`src/rtl/param_input_regs.sv`:
```
// Parameter input stage for the DDS synthesizer.
// The host writes into a shadow register set. On COMMIT the shadow set is
// validated and copied atomically to the active set once the generator is
// idle, and a one-cycle start pulse follows. The generator reads the active
// period table through a registered, indexed read port.
module param_input_regs #(
  parameter int N_PERIODS   = 32,
  parameter int ADDR_W      = 6,
  parameter int F_CARRIER_W = 32,
  parameter int T_IMP_W     = 10,
  parameter int NUM_IMP_W   = 6,
  parameter int T_PERIOD_W  = 13,
  parameter int DEV_W       = 22,
  parameter int IDX_W       = 5
) (
  input  logic                   CLK,
  input  logic                   RESET,
  input  logic                   WR_EN,
  input  logic [ADDR_W-1:0]      WR_ADDR,
  input  logic [31:0]            WR_DATA,
  input  logic                   COMMIT,
  input  logic                   GEN_BUSY,
  input  logic [IDX_W-1:0]       PERIOD_IDX,
  output logic                   SIGN_START_GEN,
  output logic [1:0]             SIGNAL_TYPE,
  output logic [F_CARRIER_W-1:0] F_CARRIER,
  output logic [T_IMP_W-1:0]     T_IMPULSE,
  output logic [NUM_IMP_W-1:0]   NUM_OF_IMP,
  output logic                   VOBULATION,
  output logic [DEV_W-1:0]       DEVIATION,
  output logic [T_PERIOD_W-1:0]  T_PERIOD,
  output logic                   CFG_VALID,
  output logic                   PENDING,
  output logic                   ERR
);

  // Register map
  localparam logic [ADDR_W-1:0] A_CTRL = ADDR_W'(0);
  localparam logic [ADDR_W-1:0] A_FCAR = ADDR_W'(1);
  localparam logic [ADDR_W-1:0] A_TIMP = ADDR_W'(2);
  localparam logic [ADDR_W-1:0] A_NIMP = ADDR_W'(3);
  localparam logic [ADDR_W-1:0] A_DEV  = ADDR_W'(4);
  // Period table window [TAB_LO, TAB_HI), one extra bit so TAB_HI can reach 2^ADDR_W
  localparam logic [ADDR_W:0]   TAB_LO = (ADDR_W+1)'(16);
  localparam logic [ADDR_W:0]   TAB_HI = (ADDR_W+1)'(16 + N_PERIODS);

  typedef enum logic [1:0] {
    S_IDLE  = 2'd0,
    S_ARM   = 2'd1,
    S_START = 2'd2
  } state_t;

  state_t state_q, state_d;

  // Shadow set (host side)
  logic [1:0]             sig_type_sh_q;
  logic                   vob_sh_q;
  logic [F_CARRIER_W-1:0] f_car_sh_q;
  logic [T_IMP_W-1:0]     t_imp_sh_q;
  logic [NUM_IMP_W-1:0]   num_imp_sh_q;
  logic [DEV_W-1:0]       dev_sh_q;

  // Active set (generator side)
  logic [1:0]             sig_type_act_q;
  logic                   vob_act_q;
  logic [F_CARRIER_W-1:0] f_car_act_q;
  logic [T_IMP_W-1:0]     t_imp_act_q;
  logic [NUM_IMP_W-1:0]   num_imp_act_q;
  logic [DEV_W-1:0]       dev_act_q;

  logic [T_PERIOD_W-1:0]  per_act [N_PERIODS];

  logic                   cfg_valid_q;
  logic                   pending_q, pending_d;
  logic                   err_q, err_d;
  logic [T_PERIOD_W-1:0]  t_period_q, t_period_d;
  logic [IDX_W-1:0]       rd_sel;

  logic                   transfer;
  logic                   cfg_ok;
  logic                   load_en;
  logic                   val_err;
  logic                   addr_mapped;
  logic                   wr_unmapped;
  logic [ADDR_W:0]        addr_ext;

  // Address decode: scalar fields at 0..4, period table window above 16
  assign addr_ext    = {1'b0, WR_ADDR};
  assign addr_mapped = (WR_ADDR <= A_DEV) || ((addr_ext >= TAB_LO) && (addr_ext < TAB_HI));
  assign wr_unmapped = WR_EN && !addr_mapped;

  // A zero impulse length or impulse count would stall the generator, so reject it
  assign cfg_ok   = (num_imp_sh_q != '0) && (t_imp_sh_q != '0);
  assign transfer = (COMMIT || pending_q) && !GEN_BUSY && (state_q == S_IDLE);

  // Host writes into the scalar shadow fields
  always_ff @(posedge CLK or posedge RESET) begin
    if (RESET) begin
      sig_type_sh_q <= '0;
      vob_sh_q      <= 1'b0;
      f_car_sh_q    <= '0;
      t_imp_sh_q    <= '0;
      num_imp_sh_q  <= '0;
      dev_sh_q      <= '0;
    end else if (WR_EN) begin
      case (WR_ADDR)
        A_CTRL: begin
          sig_type_sh_q <= WR_DATA[1:0];
          vob_sh_q      <= WR_DATA[2];
        end
        A_FCAR:  f_car_sh_q   <= WR_DATA[F_CARRIER_W-1:0];
        A_TIMP:  t_imp_sh_q   <= WR_DATA[T_IMP_W-1:0];
        A_NIMP:  num_imp_sh_q <= WR_DATA[NUM_IMP_W-1:0];
        A_DEV:   dev_sh_q     <= WR_DATA[DEV_W-1:0];
        default: ;
      endcase
    end
  end

  // Atomic copy of the scalar shadow fields into the active set
  always_ff @(posedge CLK or posedge RESET) begin
    if (RESET) begin
      sig_type_act_q <= '0;
      vob_act_q      <= 1'b0;
      f_car_act_q    <= '0;
      t_imp_act_q    <= '0;
      num_imp_act_q  <= '0;
      dev_act_q      <= '0;
    end else if (load_en) begin
      sig_type_act_q <= sig_type_sh_q;
      vob_act_q      <= vob_sh_q;
      f_car_act_q    <= f_car_sh_q;
      t_imp_act_q    <= t_imp_sh_q;
      num_imp_act_q  <= num_imp_sh_q;
      dev_act_q      <= dev_sh_q;
    end
  end

  // Period table: one shadow and one active entry per slot
  genvar gi;
  generate
    for (gi = 0; gi < N_PERIODS; gi++) begin : g_tab
      localparam logic [ADDR_W-1:0] ENTRY_ADDR = ADDR_W'(16 + gi);
      logic [T_PERIOD_W-1:0] sh_q;
      logic [T_PERIOD_W-1:0] act_q;

      // Host write to this table slot
      always_ff @(posedge CLK or posedge RESET) begin
        if (RESET) begin
          sh_q <= '0;
        end else if (WR_EN && (WR_ADDR == ENTRY_ADDR)) begin
          sh_q <= WR_DATA[T_PERIOD_W-1:0];
        end
      end

      // Copy this slot into the active table on an accepted transfer
      always_ff @(posedge CLK or posedge RESET) begin
        if (RESET) begin
          act_q <= '0;
        end else if (load_en) begin
          act_q <= sh_q;
        end
      end

      assign per_act[gi] = act_q;
    end
  endgenerate

  // Transfer FSM next state, pending flag and load/validation decisions
  always_comb begin
    state_d   = state_q;
    pending_d = pending_q;
    load_en   = 1'b0;
    val_err   = 1'b0;
    case (state_q)
      S_IDLE: begin
        if (transfer) begin
          pending_d = 1'b0;
          if (cfg_ok) begin
            load_en = 1'b1;
            state_d = S_ARM;
          end else begin
            val_err = 1'b1;
          end
        end else if (COMMIT) begin
          pending_d = 1'b1;
        end
      end
      S_ARM: begin
        state_d = S_START;
        if (COMMIT) pending_d = 1'b1;
      end
      S_START: begin
        state_d = S_IDLE;
        if (COMMIT) pending_d = 1'b1;
      end
      default: state_d = S_IDLE;
    endcase
  end

  // Both error sources merge into a single next-cycle pulse
  always_comb begin
    err_d = wr_unmapped || val_err;
  end

  // FSM state, pending, error and config-valid registers
  always_ff @(posedge CLK or posedge RESET) begin
    if (RESET) begin
      state_q     <= S_IDLE;
      pending_q   <= 1'b0;
      err_q       <= 1'b0;
      cfg_valid_q <= 1'b0;
    end else begin
      state_q   <= state_d;
      pending_q <= pending_d;
      err_q     <= err_d;
      if (load_en) cfg_valid_q <= 1'b1;
    end
  end

  // Period read mux: entry 0 without vobulation, out-of-range index reads 0
  always_comb begin
    rd_sel     = vob_act_q ? PERIOD_IDX : '0;
    t_period_d = '0;
    for (int i = 0; i < N_PERIODS; i++) begin
      if (rd_sel == IDX_W'(i)) t_period_d = per_act[i];
    end
  end

  // Registered period read data
  always_ff @(posedge CLK or posedge RESET) begin
    if (RESET) begin
      t_period_q <= '0;
    end else begin
      t_period_q <= t_period_d;
    end
  end

  assign SIGN_START_GEN = (state_q == S_START);
  assign SIGNAL_TYPE    = sig_type_act_q;
  assign F_CARRIER      = f_car_act_q;
  assign T_IMPULSE      = t_imp_act_q;
  assign NUM_OF_IMP     = num_imp_act_q;
  assign VOBULATION     = vob_act_q;
  assign DEVIATION      = dev_act_q;
  assign T_PERIOD       = t_period_q;
  assign CFG_VALID      = cfg_valid_q;
  assign PENDING        = pending_q;
  assign ERR            = err_q;

endmodule
```
`config.mk`:
```
export PLATFORM = asap7
export DESIGN_NAME = param_input_regs
export DESIGN_NICKNAME = d
export VERILOG_FILES = /design/src/rtl/param_input_regs.sv
export SDC_FILE = /design/constraint.sdc
export NUM_CORES = 2
export LEC_CHECK = 0
export ABC_AREA = 1
export BUFFER_PORTS_ARGS = -buffer_cell BUFx2_ASAP7_75t_R
export CORE_UTILIZATION = 55
export CORNER = TC
export DETAILED_ROUTE_END_ITERATION = 12
export PLACE_DENSITY = 0.86
export SYNTH_ARGS = -nofsm -noshare
export SYNTH_HDL_FRONTEND = slang
export SYNTH_SLANG_ARGS = --single-unit
```
`constraint.sdc`:
```
# times in ps, capacitances in fF
create_clock -name CLK -period 6400 [get_ports CLK]
set_input_delay 960 -clock CLK [delete_from_list [all_inputs] [get_ports CLK]]
set_output_delay 960 -clock CLK [all_outputs]
set_load 5 [all_outputs]
```
==> metrics.log <==
INFO  metric post_cts_resize_count = 0
INFO  metric totalWireLength = ~15000 um
INFO  metric ios = about 140
INFO  metric final_cell_area = approximately 740 um^2
INFO  metric core_area = about 1200 um^2
INFO  metric gr-total-overflow = 0
INFO  metric grt_start_max_net_pins = about 180
INFO  metric worstSetupStartpointType = input pin
INFO  metric routed_antenna_nets = 0
INFO  metric worstPathRequired = 6526 ps
INFO  metric postSynthRegisterBits = between 900 and 1000
INFO  metric drcViolationCount = 0
INFO  metric chipHeight = around 37 um
INFO  metric chipWidth = between 30 and 40 um
INFO  metric yosys_warnings = 1
INFO  metric yosys.cell_types.count = 45
INFO  metric numClockSinks = around 1000
INFO  metric setup_viol = 0
INFO  metric cts_max_path_buffers = 3
INFO  metric peakVddDrop = between 0.0003 and 0.0004 V
INFO  metric netlist_area = a little under 700 um^2
INFO  metric cp-end-kind = async pin
INFO  metric vias_per_cell = around 7.5
INFO  metric layout.cells.non_filler = about 5800
INFO  metric grt_pass1_wl = between 20000 and 25000 um
INFO  metric h-tree-depth = 2
INFO  metric final_max_slew_viol_count = ~150
INFO  metric power = between 0.5 and 0.6 mW
INFO  metric drt_iter0_markers = ~1600
INFO  metric drv_cap = 0
INFO  metric timing_worst_setup_path_type = input pin to async pin
INFO  metric dpl.cell_count = about 5700
INFO  metric hold_violations = 0
INFO  metric status = finished with violations
INFO  metric syn_inst_count = 4524
INFO  metric globalRouteTotalUtil = 12.6%
INFO  metric synth.area.top_cells = DFFASRHQNx1 (56%), NOR2x1 (13%), AO21x1 (11%)
INFO  metric synth.yosys.seq_area_share = between 50% and 60%
INFO  metric power_density = around 710 nW/um^2
INFO  metric proportion_of_layout_cells_with_a_drive_suffix_above_1 = a little under a tenth
INFO  metric start_util = a little under three fifths
INFO  metric dr.pass1.iters = 5
INFO  metric tritoncts = built
INFO  metric synthDominantAreaCellType = DFFASRHQNx1
INFO  metric post-cts-setup-buffers = 0
INFO  metric fin_nets = approximately 5500
INFO  metric area_share_of_the_largest_cell_type_after_synthesis = between 50 and 60%
INFO  metric avgSynthCellArea = 0.149 um^2
INFO  metric finalWorstPathRequiredPeriod = 1526 ps
INFO  metric path_clk_slew = approximately 18 ps
INFO  metric number_of_global_route_vias_before_repair = approximately 38000
INFO  metric rows = 129
INFO  metric violations_in_the_final_reports = slew limit
INFO  metric hold_path.class = register to register
INFO  metric setup_tns = 0 ps
INFO  metric crit_path_dat = between 1500 and 2000 ps
INFO  metric hpwl_dp = a little under 10000 um
INFO  metric fp.dieArea = around 1400 um^2
INFO  metric route.detailed.wl_per_inst = between 2 and 3 um
INFO  metric clock_latency = between 100 and 150 ps
INFO  metric static-leakage-power = a little under 500 nW
INFO  metric numPortBuffers = about 140
INFO  metric timing.critical_path.fanout_max = roughly 110
INFO  metric post_dp_cell_area = between 700 and 800 um^2
INFO  metric most-common-layout-cells = DFFASRHQNx1 (996), TIEHIx1 (996), NOR2x1 (988)
INFO  metric fin_skew = between 10 and 15 ps
INFO  metric layout_worst_path_cycle_share = between 20% and 30%
INFO  metric cts-buffers-inserted = between 50 and 60
INFO  metric vias = between 40000 and 50000
INFO  metric routability_congestion_estimate = around 0.60
INFO  metric timing_worst_slew_pin_value = approximately 410 ps
INFO  metric syn2layout_area_growth = 9.97%
INFO  metric unrepaired_setup_endpoints_after_global_routing = false
INFO  metric timing.max_slew.rel_slack = -28.2%
INFO  metric timing.fmax = 655 MHz
INFO  metric hold_buffers = 0
INFO  metric buffer_type_at_the_clock_tree_root = BUFx8
INFO  metric antenna_cells = 0
[cells by family after synthesis]
kind of cell	synth area share, %
simple gates	19.7
buf+inv	7.38
compound gates	17.0
flops	55.9
other cells	0.00648
[routing by layer]
layer  share of wire (%)  track usage (%)  routed length, um  vias to the layer above
M5                   2.0             1.73                285                        6
M6                 0.027                0                  4                        0
M7                     0                0                  0                        -
M3                    51             26.0               7370                     3920
M4                    17             3.31               2420                      248
M2                    31             31.3               4520                    24416
M1                     -                -                  -                    15139
[worst max-delay path: stages]
cell    delay, ps
BUFx2          19
INVx4          32
BUFx10         67
BUFx24         55
BUFx6f         59
BUFx3         116
BUFx3         121
[state kept, by name, summed over array words and instances, names as in the netlist, 10 cells and up]
| signal | flops |
|---|---|
| g_tab.sh_q | 416 |
| T_IMPULSE | 10 |
| T_PERIOD | 13 |
| t_imp_sh_q | 10 |
| dev_sh_q | 22 |
| F_CARRIER | 32 |
| g_tab.act_q | 416 |
| DEVIATION | 22 |
| f_car_sh_q | 32 |
[metrics by stage]
| step | hold slack (ps) | worst slack (ps) | utilization [%] |
|---|---|---|---|
| final | 55.9 | 4874 | 60.9 |
| after global routing | 58.1 | 4894 | 60.9 |
| after CTS | 56.2 | 4936 | 60.9 |
| after detailed placement | 56.2 | 4821 | 59.1 |
| after global placement | 55.8 | 4826 | 59.1 |
| after floorplan | 53.8 | 2641 | - |
[Yosys cell counts, drive strengths merged]
cell type,n
AND2,36
AND3,38
AND4,6
AND5,5
AO21,887
AO221,4
AO32,1
AOI21,38
AOI211,5
AOI221,2
BUF,278
DFFASRHQN,996
INV,614
NAND2,188
NAND3,31
NOR2,996
NOR3,38
OA21,118
OA211,3
OA22,5
OA221,13
OAI21,102
OAI22,18
OR2,16
OR3,42
OR4,37
OR5,6
TIEHI,1
[where the power goes]
group | switching (mW) | internal [mW] | leakage, nW | total [mW]
logic | 0.0958 | 0.0633 | 295 | 0.159
registers | 0.0346 | 0.205 | 157 | 0.240
clock network | 0.0636 | 0.0665 | 32.6 | 0.130
[path summary, 6_finish.rpt]
kind | from | to | slack [ps] | cells after the start
worst max-delay path | RESET | g_tab[9].sh_q[9] | 4874 | 7
worst min-delay path | CFG_VALID | CFG_VALID | 56 | 1
worst max register to register | t_imp_sh_q[3] | F_CARRIER[28] | 5621 | 10
worst min register to register | CFG_VALID | CFG_VALID | 56 | 1
max in group CLK | COMMIT | F_CARRIER[28] | 4886 | 9
min in group asynchronous | RESET | t_imp_sh_q[5] | 873 | 2
[final cells by class]
cell class / instances / area [um^2]
Fill cell: 5578 / 476
Sequential cell: 996 / 378
Multi-Input combinational cell: 2635 / 248
Tie cell: 996 / 43.6
Inverter: 614 / 27.5
Clock buffer: 75 / 20.0
Timing Repair Buffer: 175 / 14.9
Tap cell: 323 / 9.42
Clock inverter: 15 / 1.66
No activity file was read; power rests on OpenSTA's default activity.
